--- config.mk ---
export PLATFORM = asap7
export DESIGN_NAME = seq_detect_p
export DESIGN_NICKNAME = d
export VERILOG_FILES = /design/src/rtl/seq_detect_pkg.sv /design/src/rtl/seq_sat_counter.sv /design/src/rtl/seq_detect_p.sv
export SDC_FILE = /design/constraint.sdc
export NUM_CORES = 1
export LEC_CHECK = 0
export ABC_AREA = 0
export ABC_CLOCK_PERIOD_IN_PS = 760
export BUFFER_PORTS_ARGS = -buffer_cell BUFx3_ASAP7_75t_R
export CORE_ASPECT_RATIO = 1.4
export CORE_UTILIZATION = 30
export CORNER = WC
export CTS_CLUSTER_SIZE = 20
export DETAILED_ROUTE_END_ITERATION = 10
export PLACE_DENSITY_LB_ADDON = 0.1
export SLEW_MARGIN = 20
export SYNTH_ARGS = -nofsm -noshare
export SYNTH_HDL_FRONTEND = slang
export SYNTH_HIERARCHICAL = 1
export SYNTH_MINIMUM_KEEP_SIZE = 0
export SYNTH_SLANG_ARGS = --single-unit
--- constraint.sdc ---
# times in ps, capacitances in fF
create_clock -name clk -period 760 [get_ports clk]
set_input_delay 76 -clock clk [delete_from_list [all_inputs] [get_ports clk]]
set_output_delay 76 -clock clk [all_outputs]
set_load 2 [all_outputs]
--- src/rtl/seq_detect_pkg.sv ---
// Shared types and constants for the seq_detect_p serial pattern detector.
package seq_detect_pkg;

  typedef enum logic [0:0] {
    S_FILL  = 1'b0,
    S_ARMED = 1'b1
  } seq_state_e;

  localparam logic [3:0] SEQ_DEF_PATTERN = 4'b1010;

  // Width needed to count 0..pat_w valid history bits.
  function automatic int fill_w(input int pat_w);
    return $clog2(pat_w + 1);
  endfunction

endpackage

--- src/rtl/seq_sat_counter.sv ---
// Saturating up-counter with synchronous clear; sat flags the all-ones value.
module seq_sat_counter #(
  parameter int CNT_W = 8
) (
  input  logic             clk,
  input  logic             rst_n,
  input  logic             clr,
  input  logic             inc,
  output logic [CNT_W-1:0] cnt,
  output logic             sat
);

  localparam logic [CNT_W-1:0] CNT_MAX = {CNT_W{1'b1}};

  logic [CNT_W-1:0] cnt_r;

  // Count register: clear wins, otherwise increment until all ones.
  always_ff @(posedge clk or negedge rst_n) begin
    if (!rst_n) begin
      cnt_r <= {CNT_W{1'b0}};
    end else if (clr) begin
      cnt_r <= {CNT_W{1'b0}};
    end else if (inc && (cnt_r != CNT_MAX)) begin
      cnt_r <= cnt_r + CNT_W'(1);
    end else begin
      cnt_r <= cnt_r;
    end
  end

  assign cnt = cnt_r;
  assign sat = (cnt_r == CNT_MAX);

endmodule

--- src/rtl/seq_detect_p.sv ---
// Parametrised serial pattern detector with overlap select and registered match pulse.
// Optional saturating match counter is built when SEQ_DETECT_CNT_EN is defined.
module seq_detect_p
  import seq_detect_pkg::*;
#(
  parameter int               PAT_W   = 4,
  parameter logic [PAT_W-1:0] PATTERN = PAT_W'(SEQ_DEF_PATTERN),
  parameter int               CNT_W   = 8
) (
  input  logic             clk,
  input  logic             rst_n,
  input  logic             en,
  input  logic             din,
  input  logic             overlap,
  input  logic             clr,
  output logic             match,
  output logic [CNT_W-1:0] match_cnt,
  output logic             cnt_sat
);

  localparam int             FW        = fill_w(PAT_W);
  localparam logic [FW-1:0]  FILL_FULL = FW'(PAT_W);

  logic [PAT_W-1:0] hist_r;
  logic [PAT_W-1:0] hist_nx_s;
  logic [FW-1:0]    fill_r;
  logic [FW-1:0]    fill_nx_s;
  seq_state_e       state_r;
  logic             match_r;
  logic             hit_s;

  // Next history/fill and the match decision for the current sample.
  always_comb begin
    hist_nx_s = {hist_r[PAT_W-2:0], din};
    case (state_r)
      S_ARMED: fill_nx_s = fill_r;
      S_FILL:  fill_nx_s = fill_r + FW'(1);
      default: fill_nx_s = fill_r;
    endcase
    hit_s = en && !clr && (hist_nx_s == PATTERN) && (fill_nx_s == FILL_FULL);
  end

  // Detector FSM: history shift, fill tracking and registered match pulse.
  always_ff @(posedge clk or negedge rst_n) begin
    if (!rst_n) begin
      hist_r  <= {PAT_W{1'b0}};
      fill_r  <= {FW{1'b0}};
      state_r <= S_FILL;
      match_r <= 1'b0;
    end else if (clr) begin
      hist_r  <= {PAT_W{1'b0}};
      fill_r  <= {FW{1'b0}};
      state_r <= S_FILL;
      match_r <= 1'b0;
    end else if (en) begin
      hist_r  <= hist_nx_s;
      match_r <= hit_s;
      if (hit_s && !overlap) begin
        // Non-overlapping: the next match must be built from fresh bits.
        fill_r  <= {FW{1'b0}};
        state_r <= S_FILL;
      end else begin
        fill_r  <= fill_nx_s;
        state_r <= (fill_nx_s == FILL_FULL) ? S_ARMED : S_FILL;
      end
    end else begin
      hist_r  <= hist_r;
      fill_r  <= fill_r;
      state_r <= state_r;
      match_r <= 1'b0;
    end
  end

  assign match = match_r;

`ifdef SEQ_DETECT_CNT_EN
  seq_sat_counter #(
    .CNT_W (CNT_W)
  ) u_cnt (
    .clk   (clk),
    .rst_n (rst_n),
    .clr   (clr),
    .inc   (hit_s),
    .cnt   (match_cnt),
    .sat   (cnt_sat)
  );
`else
  assign match_cnt = {CNT_W{1'b0}};
  assign cnt_sat   = 1'b0;
`endif

endmodule

--- asap7_excerpts/config.mk ---
# Some lines of asap7/config.mk
# The design's config.mk overrides what is set with ?=.
export DONT_USE_CELLS          = *x1p*_ASAP7* *xp*_ASAP7*
export DONT_USE_CELLS          += SDF* ICG*
export PLACE_DENSITY ?= 0.60
export MIN_ROUTING_LAYER       ?= M2
export MIN_CLK_ROUTING_LAYER   ?= M4
export MAX_ROUTING_LAYER       ?= M7
--- asap7_excerpts/tech.lef ---
# Some lines of asap7/lef/asap7_tech_1x_201209.lef
LAYER M2
  TYPE ROUTING ;
  DIRECTION HORIZONTAL ;
  WIDTH 0.018 ;
  PITCH 0.045 0.036 ;
END M2
LAYER M3
  TYPE ROUTING ;
  DIRECTION VERTICAL ;
  PITCH 0.036 ;
  WIDTH 0.018 ;
END M3
LAYER M4
  TYPE ROUTING ;
  DIRECTION HORIZONTAL ;
  PITCH 0.048 ;
  WIDTH 0.024 ;
END M4
LAYER M5
  TYPE ROUTING ;
  DIRECTION VERTICAL ;
  PITCH 0.048 ;
  WIDTH 0.024 ;
END M5
LAYER M6
  TYPE ROUTING ;
  DIRECTION HORIZONTAL ;
  PITCH 0.064 ;
  WIDTH 0.032 ;
END M6
LAYER M7
  TYPE ROUTING ;
  DIRECTION VERTICAL ;
  PITCH 0.064 ;
  WIDTH 0.032 ;
  TYPE ROUTING ;
  DIRECTION VERTICAL ;
END M7
# Some lines of asap7/lef/asap7sc7p5t_28_R_1x_220121a.lef
SITE asap7sc7p5t
  CLASS CORE ;
  SIZE 0.054 BY 0.270 ;
END asap7sc7p5t
--- asap7_excerpts/setRC.tcl ---
# Some lines of asap7/setRC.tcl
# Resistance in kohm and capacitance in fF, per um of wire. Final timing uses extracted values instead.
set_layer_rc -layer M2 -resistance 4.62311E-02 -capacitance 1.84542E-01
set_layer_rc -layer M3 -resistance 3.63251E-02 -capacitance 1.53955E-01
set_layer_rc -layer M4 -resistance 2.03083E-02 -capacitance 1.89434E-01
set_layer_rc -layer M5 -resistance 1.93005E-02 -capacitance 1.71593E-01
set_layer_rc -layer M6 -resistance 1.18619E-02 -capacitance 1.76146E-01
set_layer_rc -layer M7 -resistance 1.25311E-02 -capacitance 1.47030E-01
set_wire_rc -signal -resistance 3.23151E-02 -capacitance 1.73323E-01
set_wire_rc -clock -resistance 5.13971E-02 -capacitance 1.44549E-01
--- asap7_excerpts/cells.lib ---
/* An excerpt, not the whole library; the values are those that the flow read. Cells: for some kinds
   of gate, the type with the most total area after synthesis of the first run. It also covers part
   of the worst setup path after synthesis of the first run. Delay tables are given for some arcs of
   that path, cut to the rows and columns near its slews and loads. Where several tables fit an
   arc's edges, the slowest sets its delay; tables that set no delay on this path are left out. The
   other tables are samples, cut to their first index points. Units and nominal conditions, the same
   in each file, are given once. Other cells, attributes and tables are omitted. */
/* asap7/lib/NLDM/asap7sc7p5t_INVBUF_RVT_SS_nldm_220122.lib.gz */
library (asap7sc7p5t_INVBUF_RVT_SS_nldm_211120) {
  delay_model : table_lookup;
  capacitive_load_unit (1,ff);
  leakage_power_unit : "1pW";
  time_unit : "1ps";
  voltage_unit : "1V";
  input_threshold_pct_fall : 50;
  input_threshold_pct_rise : 50;
  nom_temperature : 100;
  nom_voltage : 0.63;
  output_threshold_pct_fall : 50;
  output_threshold_pct_rise : 50;
  slew_lower_threshold_pct_fall : 10;
  slew_lower_threshold_pct_rise : 10;
  slew_upper_threshold_pct_fall : 90;
  slew_upper_threshold_pct_rise : 90;
  operating_conditions (PVT_0P63V_100C) {
    process : 1;
    temperature : 100;
    voltage : 0.63;
  }
  lu_table_template (delay_template_7x7_x1) {
    variable_1 : input_net_transition;
    variable_2 : total_output_net_capacitance;
  }
  power_lut_template (power_template_7x7_x1) {
    variable_1 : input_transition_time;
    variable_2 : total_output_net_capacitance;
  }
  cell (BUFx2_ASAP7_75t_R) {
    area : 0.0729;
    leakage_power () {
      value : 1885.9;
    }
    pin (Y) {
      direction : output;
      function : "A";
      timing () {
        related_pin : "A";
        timing_sense : positive_unate;
        timing_type : combinational;
        cell_fall (delay_template_7x7_x1) {
          index_1 ("10, 20, 40");
          index_2 ("1.44, 2.88, 5.76");
          values ( \
            "29.3422, 33.9744, 41.8852", \
            "32.9584, 37.607, 45.5072", \
            "39.9892, 44.6455, 52.5143" \
          );
        }
      }
      internal_power () {
        related_pin : "A";
        rise_power (power_template_7x7_x1) {
          index_1 ("5, 10");
          index_2 ("1.44, 2.88");
          values ( \
            "0.136934, 0.143171", \
            "0.135041, 0.141069" \
          );
        }
      }
    }
    pin (A) {
      direction : input;
      capacitance : 0.5065;
    }
  }
  cell (INVx3_ASAP7_75t_R) {
    area : 0.0729;
    pin (Y) {
      direction : output;
      function : "!A";
      timing () {
        related_pin : "A";
        timing_sense : negative_unate;
        timing_type : combinational;
        cell_rise (delay_template_7x7_x1) {
          index_1 ("40, 80");
          index_2 ("1.44, 2.88");
          values ( \
            "16.6741, 22.0196", \
            "21.7425, 29.1648" \
          );
        }
      }
    }
    pin (A) {
      direction : input;
      capacitance : 1.64217;
    }
  }
}
/* asap7/lib/NLDM/asap7sc7p5t_OA_RVT_SS_nldm_211120.lib.gz */
library (asap7sc7p5t_OA_RVT_SS_nldm_211120) {
  lu_table_template (delay_template_7x7_x1) {
    variable_1 : input_net_transition;
    variable_2 : total_output_net_capacitance;
  }
  cell (OA211x2_ASAP7_75t_R) {
    area : 0.11664;
    leakage_power () {
      value : 2244.72;
    }
    pin (Y) {
      direction : output;
      function : "(A1 * B * C) + (A2 * B * C)";
      timing () {
        related_pin : "B";
        timing_sense : positive_unate;
        timing_type : combinational;
        when : "(A1 * A2 * C)";
        cell_fall (delay_template_7x7_x1) {
          index_1 ("10, 20");
          index_2 ("1.44, 2.88");
          values ( \
            "54.3689, 60.5942", \
            "57.5715, 63.7942" \
          );
        }
      }
    }
    pin (A1) {
      direction : input;
      capacitance : 0.452518;
    }
    pin (A2) {
      direction : input;
      capacitance : 0.481403;
    }
    pin (B) {
      direction : input;
      capacitance : 0.364942;
    }
    pin (C) {
      direction : input;
      capacitance : 0.375156;
    }
  }
}
/* asap7/lib/NLDM/asap7sc7p5t_SEQ_RVT_SS_nldm_220123.lib */
library (asap7sc7p5t_SEQ_RVT_SS_nldm_220123) {
  lu_table_template (delay_template_7x7) {
    variable_1 : input_net_transition;
    variable_2 : total_output_net_capacitance;
  }
  power_lut_template (passive_power_template_7x1) {
    variable_1 : input_transition_time;
  }
  cell (DFFASRHQNx1_ASAP7_75t_R) {
    area : 0.37908;
    leakage_power () {
      value : 4004.39;
    }
    pin (QN) {
      direction : output;
      function : "IQN";
      timing () {
        related_pin : "CLK";
        timing_sense : non_unate;
        timing_type : rising_edge;
        cell_fall (delay_template_7x7) {
          index_1 ("5, 10");
          index_2 ("1.44, 2.88, 5.76");
          values ( \
            "89.6984, 103.894, 124.444", \
            "91.5516, 105.75, 126.286" \
          );
        }
      }
    }
    pin (CLK) {
      direction : input;
      capacitance : 0.433982;
      internal_power () {
        when : "(!D * !RESETN * !SETN * !QN)";
        rise_power (passive_power_template_7x1) {
          index_1 ("5, 10");
          values ( \
            "0.212268, 0.210696" \
          );
        }
      }
    }
    pin (D) {
      direction : input;
      capacitance : 0.527811;
    }
    pin (RESETN) {
      direction : input;
      capacitance : 0.704025;
    }
    pin (SETN) {
      direction : input;
      capacitance : 1.02641;
    }
    ff (IQN,IQNN) {
      clear : "!SETN";
      clocked_on : "CLK";
      next_state : "!D";
      preset : "!RESETN";
    }
  }
}
/* asap7/lib/NLDM/asap7sc7p5t_SIMPLE_RVT_SS_nldm_211120.lib.gz */
library (asap7sc7p5t_SIMPLE_RVT_SS_nldm_211120) {
  lu_table_template (delay_template_7x7_x1) {
    variable_1 : input_net_transition;
    variable_2 : total_output_net_capacitance;
  }
  cell (AND3x1_ASAP7_75t_R) {
    area : 0.08748;
    pin (Y) {
      direction : output;
      function : "(A * B * C)";
      timing () {
        related_pin : "A";
        timing_sense : positive_unate;
        timing_type : combinational;
        cell_rise (delay_template_7x7_x1) {
          index_1 ("20, 40");
          index_2 ("0.72, 1.44, 2.88, 5.76");
          values ( \
            "36.3848, 42.2546, 52.4902, 71.4648", \
            "42.2451, 48.0964, 58.3239, 77.2968" \
          );
        }
      }
    }
    pin (A) {
      direction : input;
      capacitance : 0.548668;
    }
    pin (B) {
      direction : input;
      capacitance : 0.511133;
    }
    pin (C) {
      direction : input;
      capacitance : 0.510343;
    }
  }
}
# Word-level counts from Yosys, hierarchy flattened
# Cells that the tools add are included.
[totals]
reg_bits = 8
input_bits = 6
output_inout_bits = 10
[classes]
n_addsub = 1
eq_ne = 2
muxes = 12
bitwise_logic = 1
n_reduce_logical = 7
[ops]
columns = ["op", "n"]
rows = [
  ["2-to-1 mux 3 bit", 5],
  ["2-to-1 mux 1 bit", 6],
  ["case mux 3 bit (2 select lines)", 1],
  ["== test 4 bit (second input constant)", 1],
  ["logical AND 1 bit", 4],
  ["adder 3 x 1 -> 3 bit (second input constant)", 1],
  ["== test 3 bit (second input constant)", 1],
  ["zero test 1 bit", 2],
  ["nonzero test 2 bit", 1],
  ["inverter 1 bit", 1],
]

# Logic depth before layout (Yosys ltp)
# Gate-level depths: netlist of the first run.
[depth]
depth_word = 8
ltp_mapped = 5
depth_no_buf = 4

# Worst setup path before layout of the first run
# OpenSTA, ideal clock, no wires.
[synth_path]
path_kind = "register -> register"
start = "register fill_r[0]"
end = "register match_r, in the netlist match"
t_arrival_ps = 316.7
required_ps = 748.8
setup_slack_ps = 432.2
stages_incl_launch_ff = 6
path_buffers = 1
cell_sequence = "DFFASRHQNx1 > INVx3 > AND3x1 > XNOR2x2 > OA211x2 > BUFx2"
[synth_via]
elab_chain_cells = 6
[synth_rtl]
columns = ["item", "line", "text"]
rows = [
  ["start, declared", "seq_detect_p.sv:26", "logic [FW-1:0] fill_r;"],
  ["start signal, assigned", "seq_detect_p.sv:47", "fill_r <= {FW{1'b0}};"],
  ["start signal, assigned", "seq_detect_p.sv:52", "fill_r <= {FW{1'b0}};"],
  ["start signal, assigned", "seq_detect_p.sv:60", "fill_r <= {FW{1'b0}};"],
  ["adder 3 x 1 -> 3 bit", "seq_detect_p.sv:37", "S_FILL: fill_nx_s = fill_r + FW'(1);"],
  ["case mux 3 bit (2 select lines) *", "seq_detect_p.sv:35", "case (state_r)"],
  ["== test 3 bit *", "seq_detect_p.sv:40", "hit_s = en && !clr && (hist_nx_s == PATTERN) && (fill_nx_s == FILL_FULL);"],
  ["logical AND 1 bit *", "seq_detect_p.sv:40", ""],
  ["2-to-1 mux 1 bit *", "seq_detect_p.sv:55", "end else if (en) begin"],
  ["2-to-1 mux 1 bit *", "seq_detect_p.sv:50", "end else if (clr) begin"],
  ["end signal, assigned", "seq_detect_p.sv:57", "match_r <= hit_s;"],
  ["end, declared", "seq_detect_p.sv:29", "logic match_r;"],
]
# Mark *: on every way between the ends. The rest lies on a longest branch, timed or not.
# A chain may end at the register's enable or synchronous reset.

# Worst setup path in the final report of the first run
# Ends and elaborated chain as after synthesis.

# Use of the excerpt's cells after synthesis of the first run
[synth_cells_by_type]
columns = ["cell", "n", "total_area_um2"]
rows = [
  ["DFFASRHQNx1", 8, 3.033],
  ["BUFx2", 13, 0.948],
  ["OA211x2", 4, 0.467],
  ["AND3x1", 4, 0.350],
  ["INVx3", 1, 0.073],
  ["types not in the excerpt (17)", 30, 2.785],
  ["all cells", 60, 7.654],
]

# Worst setup path after synthesis of the first run, arc by arc
# OpenSTA, ideal clock, no wires.
[synth_path_start]
path_kind = "register -> register"
launch_clk_at_ps = 0.0
[synth_path_arcs]
columns = ["cell", "pins", "edges", "in_slew_ps", "fanout", "output_load_fF", "cell_delay_ps"]
rows = [
  ["DFFASRHQNx1", "CLK->QN", "rise->fall", 0.0, 4, 3.29, 104.9],
  ["INVx3", "A->Y", "fall->rise", 63.9, 4, 2.17, 23.0],
  ["AND3x1", "A->Y", "rise->rise", 27.7, 3, 1.81, 47.1],
  ["XNOR2x2", "B->Y", "rise->fall", 35.6, 3, 1.12, 58.9],
  ["OA211x2", "B->Y", "fall->fall", 17.6, 1, 0.51, 52.8],
  ["BUFx2", "A->Y", "fall->fall", 19.7, 1, 0.52, 29.9],
]
[synth_capture]
t_arrival_ps = 316.7
required_ps = 748.8
setup_slack_ps = 432.2

==> results of run 1 <==
[flip-flops by register name, indices dropped and copies added (netlist names)]
name     flops
fill_r       3
hist_r       3
match        1
state_r      1
[layer usage]
layer,GRT usage,vias to the layer above,part of all wire
M6,0,0,0
M3,0.0666,25,0.49
M4,0.0154,15,0.057
M5,0.0309,0,0.098
M2,0.0635,230,0.34
M7,0,-,0
M1,-,186,-
[worst paths after layout]
kind / start / to / depth (start not counted)
min in group clk: din / hist_r[0] / 2
max in group asynchronous: rst_n / fill_r[1] / 1
setup reg to reg: fill_r[0] / match / 4
setup / recovery: fill_r[0] / match / 4
hold / removal: rst_n / hist_r[0] / 1
hold reg to reg: fill_r[2] / fill_r[2] / 2
[Yosys cell counts (all sizes together)]
cell,instances
TIELO,1
DFFASRHQN,8
OR4,1
TIEHI,1
AO211,1
NOR3,1
OA22,1
INV,8
NOR2,1
AO21,1
BUF,15
XNOR2,2
NAND2,3
AND2,2
OA211,4
OR3,4
AO32,2
AND3,4
[cells by family (layout without fill, tap and decap cells)]
group                  count (synthesis)  after routing
buffers and inverters                 23             17
other                                  2             17
AO/OA/AOI/OAI                          9              9
AND/OR/NAND/NOR                       16             16
XOR/XNOR                               2              2
flip-flops                             8              8
[where the power goes]
group | leakage, nW | switching (W) | internal [W]
Sequential | 15.8 | 0.000000450 | 0.00000670
Combinational | 55.7 | 0.00000213 | 0.00000158
Clock | 2.83 | 0.00000328 | 0.00000314
[per-stage QoR]
step / hold WS [ps] / instances
final: 11.9 / 111
after global placement: 73.8 / 108
after global routing: 9.15 / 111
after floorplan: 47.8 / 75
after detailed placement: 73.6 / 108
after CTS: 10.6 / 111
[final cells by class]
cell class,count,area share
multi-input cells,27,0.325
inverters,8,0.0478
tie cells,17,0.0812
clock buffers,3,0.0239
repair buffers,6,0.0573
well taps,42,0.134
flip-flops and latches,8,0.331
==> impl_table.tex, run 1 <==
\begin{tabular}{lr}
\hline
Metric & Value \\
\hline
\multicolumn{2}{l}{\textbf{Outcome}} \\
\quad Result of the run & complete, no violations \\
\multicolumn{2}{l}{\textbf{Timing}} \\
\quad Worst Max-Slew Pin Slew & about 73 ps \\
\quad Aggregate negative setup slack & 0 ps \\
\quad Unrepaired setup endpoints after global routing & false \\
\quad Tcrit/Tclk final & 0.411 \\
\quad Fmax & between 3000 and 4000 MHz \\
\quad Final setup violation count & 0 \\
\quad Least setup slack across all paths after layout & 448 ps \\
\quad Final max-slew violation count & 0 \\
\quad Worst relative slew slack & 0.772 \\
\quad Worst clock skew & 3.37 ps \\
\quad Final period demand of the worst path & between 300 and 400 ps \\
\quad Final Hold Vio Count & 0 \\
\multicolumn{2}{l}{\textbf{Floorplan}} \\
\quad Standard-cell rows & 21 \\
\quad Die height & 7.98 µm \\
\quad Total Die Area & 50.0 µm² \\
\quad Die W & around 6.3 µm \\
\quad Floorplan core area & 23.9 µm² \\
\quad Number of primary I/O pins & 16 \\
\quad Initial standard-cell utilization of the core & 0.320 \\
\multicolumn{2}{l}{\textbf{Final layout}} \\
\quad Util after Layout & 0.383 \\
\quad Number of antenna repair diodes & 0 \\
\quad Area occupied by multi-input gates & 2.97 µm² \\
\quad Commonest cells after routing, fill and taps aside & TIELOx1\_ASAP7\_75t\_R, DFFASRHQNx1\_ASAP7\_75t\_R, TIEHIx1\_ASAP7\_75t\_R, BUFx3\_ASAP7\_75t\_R, INVx1\_ASAP7\_75t\_R \\
\quad Area growth syn-to-layout & 19.6\% \\
\quad Storage element area & 3.03 µm² \\
\quad Commonest non-fill, non-tap cell in the layout & TIELOx1\_ASAP7\_75t\_R \\
\quad Fraction of layout cells with a size suffix above 1 & 0.319 \\
\quad Number of inserted filler cells in the final layout & 141 \\
\quad Final design instance area without fill & 9.16 µm² \\
\quad Final Net Count & 77 \\
\multicolumn{2}{l}{\textbf{Logic synthesis}} \\
\quad Complex-gate fraction of the synthesized area & 0.152 \\
\quad Simple-gate portion of the synthesized area & 0.194 \\
\quad Distinct cell type count of the synthesized netlist & 22 \\
\quad Fraction of post-synthesis cell area in the top cell type by area & 0.396 \\
\quad Average footprint of a synthesized cell & 0.128 µm² \\
\quad Area contributors post-synth & DFFASRHQNx1\_ASAP7\_75t\_R, BUFx2\_ASAP7\_75t\_R, OA211x2\_ASAP7\_75t\_R \\
\quad Post-synthesis instance total & 60 \\
\quad Largest family of logic cells by synthesized area & buffers and inverters \\
\quad Library cell with the largest summed area after synthesis & DFFASRHQNx1\_ASAP7\_75t\_R \\
\quad Sequential area share after synthesis & 0.396 \\
\quad Synth warn & 32 \\
\quad Flip-flop and latch count after synthesis & 8 \\
\quad Post-synthesis share of cell area spent on full adders, half adders and majority gates & 0 \\
\quad Summed instance area of the synthesized netlist & roughly 7.7 µm² \\
\quad Xor/xnor cell area share of the yosys netlist & 0.0419 \\
\multicolumn{2}{l}{\textbf{Global routing}} \\
\quad Number of global-route vias before repair & around 490 \\
\quad Overflow after GRT & 0 \\
\quad Overall track demand over capacity in global routing & 0.0355 \\
\quad Pin count of the biggest net entering global routing & 9 \\
\quad First-pass GRT wire length & 202 µm \\
\multicolumn{2}{l}{\textbf{Route}} \\
\quad Final wirelength & about 120 µm \\
\quad Final routed DRC violation total & 0 \\
\quad Length of routed M4 wiring & approximately 7 µm \\
\quad M2 routed wirelength after detailed routing & 42 µm \\
\quad Initial detailed-routing violation count & 10 \\
\quad Via-to-Cell Ratio & 4.11 \\
\quad Number of detailed-routing iterations run before antenna repair & 2 \\
\quad Post-detailed-route wirelength per cell & 1.10 µm \\
\quad M3 wire length & approximately 60 µm \\
\quad Via count & roughly 460 \\
\quad Number of antenna-violating nets in the routed design & 0 \\
\multicolumn{2}{l}{\textbf{Place}} \\
\quad GPL Wtd Cong & 0.470 \\
\quad Dpl cell area & 8.94 µm² \\
\quad Post-DP HPWL & a little over 100 µm \\
\quad Placement Setup Slack & 450 ps \\
\quad Count of input and output buffers & 6 \\
\multicolumn{2}{l}{\textbf{Setup path}} \\
\quad CP bufs+invs & 1 \\
\quad Nature of the critical path endpoint & flip-flop \\
\quad Biggest cell delay along the critical path & about 120 ps \\
\quad Critical path data required time & 807 ps \\
\quad Kind of critical path & reg2reg \\
\quad Endpoint arrival time on the critical path & approximately 360 ps \\
\quad Kind of start point of the critical path & flip-flop \\
\quad Critical path's top delay family & flip-flops \\
\quad Setup slack on the worst flop-to-flop path & 448 ps \\
\quad Master of the slowest instance on the critical path & DFFASRHQNx1\_ASAP7\_75t\_R \\
\quad Critical Path, Cell by Cell & INVx3 > AND3x1 > XNOR2x2 > OA211x2 \\
\quad Crit path max fanout & 4 \\
\multicolumn{2}{l}{\textbf{Clock tree}} \\
\quad Post-cts resize count & 0 \\
\quad Hold\_buf cts & 0 \\
\quad Root buffer cell & BUFx2\_ASAP7\_75t\_R \\
\quad Number of CTS-inserted buffers & 3 \\
\quad Post-CTS setup repair buffer count & 0 \\
\quad Clock transition at path regs & roughly 25 ps \\
\quad Clock sink total & 8 \\
\quad Clock latency reported for the late side of the worst-skew pair & about 55 ps \\
\quad Number of buffers on the longest clock path & 2 \\
\quad Deepest level of the CTS H-tree & 1 \\
\quad CTS tree & done \\
\multicolumn{2}{l}{\textbf{Job}} \\
\quad Max-cap violation count & 0 \\
\multicolumn{2}{l}{\textbf{Power}} \\
\quad Total power draw & between 0.000015 and 0.00002 W \\
\quad IR drop worst, VDD & $\sim$0.5 mV \\
\quad Power Density & 1900 nW/µm² \\
\quad Reported leakage power & about 74 nW \\
\multicolumn{2}{l}{\textbf{Min path}} \\
\quad Min-delay worst type & in2async \\
\hline
\end{tabular}
No activity file was read; power rests on OpenSTA's default activity.
==> run 2: changes to the inputs <==
--- a/config.mk
+++ b/config.mk
@@ -6,7 +6,7 @@
 export NUM_CORES = 1
 export LEC_CHECK = 0
 export ABC_AREA = 0
-export ABC_CLOCK_PERIOD_IN_PS = 760
+export ABC_CLOCK_PERIOD_IN_PS = 250
 export BUFFER_PORTS_ARGS = -buffer_cell BUFx3_ASAP7_75t_R
 export CORE_ASPECT_RATIO = 1.4
 export CORE_UTILIZATION = 30
==> constraint.sdc (replaced) <==
# times in ps, capacitances in fF
create_clock -name clk -period 250 [get_ports clk]
set_input_delay 25 -clock clk [delete_from_list [all_inputs] [get_ports clk]]
set_output_delay 25 -clock clk [all_outputs]
set_load 2 [all_outputs]
==> impl_table.tex, run 2 (same netlist as run 1, synthesis figures left out) <==
\begin{tabular}{lr}
\hline
Metric & Value \\
\hline
\multicolumn{2}{l}{\textbf{Setup path}} \\
\quad Kind of start point of the critical path & flip-flop \\
\quad Master of the slowest instance on the critical path & DFFASRHQNx1\_ASAP7\_75t\_R \\
\quad CP bufs+invs & 1 \\
\quad Kind of critical path & reg2reg \\
\quad Critical path data required time & 298 ps \\
\quad Launching point of the worst reg2reg path & fill\_r[0] \\
\quad Biggest cell delay along the critical path & approximately 100 ps \\
\quad Register-to-Register Path Depth & 4 \\
\quad Crit Reg-Reg Endpoint & match \\
\quad Critical Path, Cell by Cell & INVx3 > AND3x4 > XNOR2x2 > OA211x2 \\
\quad Setup slack on the worst flop-to-flop path & -39 ps \\
\quad Crit path max fanout & 3 \\
\quad Critical path's top delay family & flip-flops \\
\quad Endpoint arrival time on the critical path & 337 ps \\
\quad Nature of the critical path endpoint & flip-flop \\
\multicolumn{2}{l}{\textbf{Clock tree}} \\
\quad CTS tree & done \\
\quad Deepest level of the CTS H-tree & 1 \\
\quad Number of CTS-inserted buffers & 3 \\
\quad Clock transition at path regs & 25 ps \\
\quad Number of buffers on the longest clock path & 2 \\
\quad Root buffer cell & BUFx2\_ASAP7\_75t\_R \\
\quad Clock latency reported for the late side of the worst-skew pair & approximately 56 ps \\
\quad Clock sink total & 8 \\
\multicolumn{2}{l}{\textbf{Route}} \\
\quad Post-detailed-route wirelength per cell & 1.17 µm \\
\quad Number of detailed-routing iterations run before antenna repair & 2 \\
\quad Final wirelength & 144 µm \\
\quad Length of routed M4 wiring & 10 µm \\
\quad Via count & 538 \\
\quad Via-to-Cell Ratio & 4.37 \\
\quad Number of antenna-violating nets in the routed design & 0 \\
\quad M3 wire length & about 75 µm \\
\quad Final routed DRC violation total & 0 \\
\quad Initial detailed-routing violation count & 5 \\
\quad M2 routed wirelength after detailed routing & 44 µm \\
\multicolumn{2}{l}{\textbf{Timing}} \\
\quad Final setup violation count & 5 \\
\quad Worst Max-Slew Pin Slew & 66.4 ps \\
\quad Final max-slew violation count & 0 \\
\quad Tcrit/Tclk final & 1.16 \\
\quad Final Hold Vio Count & 0 \\
\quad Worst relative slew slack & 0.792 \\
\quad Worst clock skew & 3.18 ps \\
\quad Hold Slack & 9.70 ps \\
\quad Least setup slack across all paths after layout & -39.1 ps \\
\quad Aggregate negative setup slack & -156 ps \\
\quad Final period demand of the worst path & 289 ps \\
\quad Unrepaired setup endpoints after global routing & true \\
\quad Fmax & $\sim$3500 MHz \\
\multicolumn{2}{l}{\textbf{Place}} \\
\quad GPL Wtd Cong & around 0.47 \\
\quad Count of input and output buffers & 6 \\
\quad DP Cell Count & 116 \\
\quad Dpl cell area & 9.65 µm² \\
\quad Post-DP HPWL & 115 µm \\
\quad Placement Setup Slack & -44.6 ps \\
\multicolumn{2}{l}{\textbf{Floorplan}} \\
\quad Floorplan core area & 23.9 µm² \\
\quad Standard-cell rows & 21 \\
\quad Die height & 7.98 µm \\
\quad Total Die Area & 50.0 µm² \\
\quad Initial standard-cell utilization of the core & 0.320 \\
\quad Number of primary I/O pins & 16 \\
\quad Die W & 6.27 µm \\
\multicolumn{2}{l}{\textbf{Outcome}} \\
\quad Result of the run & finished, violations left \\
\quad Failing checks & setup timing \\
\multicolumn{2}{l}{\textbf{Job}} \\
\quad Max-cap violation count & 0 \\
\multicolumn{2}{l}{\textbf{Final layout}} \\
\quad Final std cells w/o fill & 123 \\
\quad Number of antenna repair diodes & 0 \\
\quad Area occupied by multi-input gates & roughly 3 µm² \\
\quad Final design instance area without fill & 10.2 µm² \\
\quad Commonest cells after routing, fill and taps aside & BUFx2\_ASAP7\_75t\_R, TIELOx1\_ASAP7\_75t\_R, DFFASRHQNx1\_ASAP7\_75t\_R, TIEHIx1\_ASAP7\_75t\_R, BUFx3\_ASAP7\_75t\_R \\
\quad Biggest regs & fill\_r (3), hist\_r (3) \\
\quad Number of inserted filler cells in the final layout & 144 \\
\quad Commonest non-fill, non-tap cell in the layout & BUFx2\_ASAP7\_75t\_R \\
\quad Fraction of layout cells with a size suffix above 1 & 0.444 \\
\quad Final Net Count & 89 \\
\quad Area growth syn-to-layout & 33.2\% \\
\quad Storage element area & 3.03 µm² \\
\multicolumn{2}{l}{\textbf{Power}} \\
\quad IR drop worst, VDD & 1.57 mV \\
\quad Power Density & approximately 5500 nW/µm² \\
\quad Reported leakage power & 96.2 nW \\
\multicolumn{2}{l}{\textbf{Global routing}} \\
\quad Number of global-route vias before repair & 564 \\
\quad Overflow after GRT & 0 \\
\quad Overall track demand over capacity in global routing & 0.0407 \\
\quad First-pass GRT wire length & 233 µm \\
\quad Pin count of the biggest net entering global routing & 9 \\
\multicolumn{2}{l}{\textbf{Min path}} \\
\quad Min-delay worst type & in2async \\
\hline
\end{tabular}
## run 2: cell types whose count changed in the layout (fill, tap and decap cells not counted), sizes merged
cell,before,now
BUF,9,21
## run 2: worst max-delay path by stage
stage,from,to,slack (ps),cells past startpoint
after CTS,fill_r[0],match,-38,4
after floorplan,fill_r[0],match,-69,5
after global routing,fill_r[0],match,-44,4
after detailed placement,state_r,state_r,-45,4
final,fill_r[0],match,-39,4
after global placement,state_r,state_r,-44,4
## run 2: cell type report
| type | instances | share of cell area |
|---|---|---|
| Multi-Input combinational cell | 27 | 0.303 |
| Sequential cell | 8 | 0.298 |
| Timing Repair Buffer | 18 | 0.140 |
| Tap cell | 42 | 0.120 |
| Tie cell | 17 | 0.0730 |
| Inverter | 8 | 0.0443 |
| Clock buffer | 3 | 0.0215 |
## run 2: through the flow
stage	total power, W	util
floorplan	0.0000331	-
global placement	0.0000358	0.404
detailed placement	0.0000357	0.404
CTS	0.0000563	0.420
global route	0.0000581	0.427
finish	0.0000558	0.427
## run 2: what timing repair did
| action | 4_1_cts | 5_1_grt |
|---|---|---|
| gates resized for setup | 1 | 1 |
| endpoints found under the setup margin | 4 | 5 |
| hold endpoints to repair | 8 | 0 |
| setup buffers | 0 | 2 |
| hold buffers | 2 | 0 |
| pin swaps | 3 | 2 |
## run 2: routing by layer
layer  part of all wire  GRT usage
M2                 0.31     0.0633
M6                    0          0
M7                    0          0
M5                0.097     0.0318
M3                 0.52     0.0877
M4                0.069     0.0163
## run 2: power by group
group | total [W] | switching (W) | internal, W
Sequential | 0.0000212 | 0.000000857 | 0.0000204
Clock | 0.0000200 | 0.0000104 | 0.00000955
Combinational | 0.0000146 | 0.00000785 | 0.00000667
Total | 0.0000558 | 0.0000191 | 0.0000366
## run 2: tightest hold or removal path, delay by kind of cell
| kind | cells | cell delay [ps] |
|---|---|---|
| buffers and inverters | 3 | 82 |
==> run 3: changes to the inputs <==
--- a/config.mk
+++ b/config.mk
@@ -6,13 +6,12 @@
 export NUM_CORES = 1
 export LEC_CHECK = 0
 export ABC_AREA = 0
-export ABC_CLOCK_PERIOD_IN_PS = 250
-export BUFFER_PORTS_ARGS = -buffer_cell BUFx3_ASAP7_75t_R
 export CORE_ASPECT_RATIO = 1.4
 export CORE_UTILIZATION = 30
 export CORNER = WC
 export CTS_CLUSTER_SIZE = 20
 export DETAILED_ROUTE_END_ITERATION = 10
+export DONT_BUFFER_PORTS = 1
 export PLACE_DENSITY_LB_ADDON = 0.1
 export SLEW_MARGIN = 20
 export SYNTH_ARGS = -nofsm -noshare
==> impl_table.tex, run 3 (same netlist as run 1, synthesis figures left out) <==
\begin{tabular}{lr}
\hline
Metric & Value \\
\hline
\multicolumn{2}{l}{\textbf{Min path}} \\
\quad Min-delay worst type & in2reg \\
\multicolumn{2}{l}{\textbf{Setup path}} \\
\quad Kind of start point of the critical path & flip-flop \\
\quad Master of the slowest instance on the critical path & DFFASRHQNx1\_ASAP7\_75t\_R \\
\quad Critical Path, Cell by Cell & INVx3 > AND3x4 > XNOR2x2 > OA211x2 \\
\quad Crit path max fanout & 3 \\
\quad CP bufs+invs & 1 \\
\quad Kind of critical path & reg2reg \\
\quad Biggest cell delay along the critical path & 105 ps \\
\quad Critical path's top delay family & flip-flops \\
\quad Setup slack on the worst flop-to-flop path & -38 ps \\
\quad Endpoint arrival time on the critical path & 336 ps \\
\quad Nature of the critical path endpoint & flip-flop \\
\quad Critical path data required time & 299 ps \\
\multicolumn{2}{l}{\textbf{Timing}} \\
\quad Least setup slack across all paths after layout & -37.9 ps \\
\quad Fmax & 3470 MHz \\
\quad Unrepaired setup endpoints after global routing & true \\
\quad Worst clock skew & 3.01 ps \\
\quad Final period demand of the worst path & 288 ps \\
\quad Final setup violation count & 4 \\
\quad Final Hold Vio Count & 0 \\
\quad Tcrit/Tclk final & 1.15 \\
\quad Hold Slack & 3.21 ps \\
\quad Worst relative slew slack & 0.806 \\
\quad Final max-slew violation count & 0 \\
\quad Worst Max-Slew Pin Slew & 61.9 ps \\
\multicolumn{2}{l}{\textbf{Place}} \\
\quad Placement Setup Slack & -35.6 ps \\
\quad Count of input and output buffers & 0 \\
\quad GPL Wtd Cong & about 0.47 \\
\quad Post-DP HPWL & 108 µm \\
\multicolumn{2}{l}{\textbf{Global routing}} \\
\quad Overflow after GRT & 0 \\
\quad M3 track demand over resource & 0.0831 \\
\quad M2 Track Usage GR & 0.0733 \\
\quad GRT M4 Usage & 0.0172 \\
\quad Overall track demand over capacity in global routing & 0.0399 \\
\quad Pin count of the biggest net entering global routing & 9 \\
\quad Layer with the highest usage after global routing & M3 \\
\quad First-pass GRT wire length & 239 µm \\
\quad Number of global-route vias before repair & 552 \\
\multicolumn{2}{l}{\textbf{Route}} \\
\quad Number of antenna-violating nets in the routed design & 0 \\
\quad M3 wire length & 77 µm \\
\quad M2 routed wirelength after detailed routing & 48 µm \\
\quad Final wirelength & 147 µm \\
\quad Via-to-Cell Ratio & 4.54 \\
\quad Final routed DRC violation total & 0 \\
\quad Length of routed M4 wiring & between 10 and 15 µm \\
\quad Post-detailed-route wirelength per cell & 1.21 µm \\
\quad Via count & 549 \\
\quad Number of detailed-routing iterations run before antenna repair & 2 \\
\quad Initial detailed-routing violation count & 3 \\
\multicolumn{2}{l}{\textbf{Floorplan}} \\
\quad Die height & 7.98 µm \\
\quad Die W & 6.27 µm \\
\quad Total Die Area & between 50 and 60 µm² \\
\quad Standard-cell rows & 21 \\
\quad Number of primary I/O pins & 16 \\
\quad Floorplan core area & roughly 24 µm² \\
\quad Initial standard-cell utilization of the core & 0.320 \\
\multicolumn{2}{l}{\textbf{Clock tree}} \\
\quad Clock sink total & 8 \\
\quad Root buffer cell & BUFx2\_ASAP7\_75t\_R \\
\quad CTS tree & done \\
\quad Number of buffers on the longest clock path & 2 \\
\quad Clock latency reported for the late side of the worst-skew pair & 55 ps \\
\quad Number of CTS-inserted buffers & 3 \\
\quad Deepest level of the CTS H-tree & 1 \\
\quad Clock transition at path regs & 24 ps \\
\multicolumn{2}{l}{\textbf{Outcome}} \\
\quad Failing checks & setup timing \\
\quad Result of the run & finished, violations left \\
\multicolumn{2}{l}{\textbf{Final layout}} \\
\quad Biggest regs & fill\_r (3), hist\_r (3) \\
\quad Area growth syn-to-layout & 30.7\% \\
\quad Fraction of layout cells with a size suffix above 1 & 0.443 \\
\quad Commonest non-fill, non-tap cell in the layout & BUFx2\_ASAP7\_75t\_R \\
\quad Commonest cells after routing, fill and taps aside & BUFx2\_ASAP7\_75t\_R, TIELOx1\_ASAP7\_75t\_R, DFFASRHQNx1\_ASAP7\_75t\_R, TIEHIx1\_ASAP7\_75t\_R \\
\quad Number of antenna repair diodes & 0 \\
\quad Final Net Count & 87 \\
\multicolumn{2}{l}{\textbf{Power}} \\
\quad Total power draw & 0.0000546 W \\
\quad Power Density & about 5500 nW/µm² \\
\quad IR drop worst, VDD & 1.80 mV \\
\quad Reported leakage power & 91.4 nW \\
\multicolumn{2}{l}{\textbf{Job}} \\
\quad Max-cap violation count & 0 \\
\hline
\end{tabular}
==> run 3: cell count changes in the layout (fill, tap and decap cells not counted), sizes merged <==
cell and delta:
BUF -2
==> run 3: layout make-up <==
class | instances | area, µm²
clock buffer | 3 | 0.219
fill | 143 | 13.9
inverter | 8 | 0.467
multi-input combinational | 27 | 3.09
sequential | 8 | 3.03
tap | 42 | 1.22
tie | 17 | 0.744
timing repair buffer | 16 | 1.22
==> run 3: where the power goes <==
part / internal, W / switching (W)
combinational: 0.00000663 / 0.00000733
clock: 0.00000953 / 0.00000972
sequential: 0.0000204 / 0.000000923
total: 0.0000365 / 0.0000180
==> run 3: worst register-to-register path: stages, from the launching register on <==
cell	delay [ps]
DFFASRHQNx1_ASAP7_75t_R	105
INVx3_ASAP7_75t_R	23
AND3x4_ASAP7_75t_R	42
XNOR2x2_ASAP7_75t_R	58
OA211x2_ASAP7_75t_R	54
==> run 3: path summary, 6_finish.rpt <==
check | start | to | depth (start not counted)
min reg2reg | fill_r[2] | fill_r[2] | 2
max in group asynchronous | rst_n | state_r | 3
min in group asynchronous | rst_n | hist_r[2] | 3
max reg2reg | fill_r[0] | match | 4
max | fill_r[0] | match | 4
min | en | hist_r[1] | 2
==> run 3: what timing repair did <==
item | in CTS | in global routing
pin swaps | 4 | 4
cloned | 0 | 0
hold buffers | 7 | 0
setup buffers | 1 | 0
hold endpoints to repair | 14 | 0
setup endpoints to repair | 5 | 5
gates resized for setup | 2 | 2
==> run 3: metal layers <==
metal,vias to the layer above,part of all wire
M7,-,0
M6,0,0
M5,0,0.068
M4,16,0.075
M3,33,0.52
M2,294,0.33
M1,206,-
==> run 3: through the flow <==
| step | instance area, µm² | util | std cells | TNS [ps] |
|---|---|---|---|---|
| final | 10.0 | 0.419 | 121 | -139 |
| after global routing | 10.0 | 0.419 | 121 | -167 |
| after global placement | 9.14 | 0.383 | 110 | -147 |
| after CTS | 9.97 | 0.418 | 121 | -144 |
| after floorplan | 8.44 | - | 75 | -202 |
| after detailed placement | 9.14 | 0.383 | 110 | -146 |
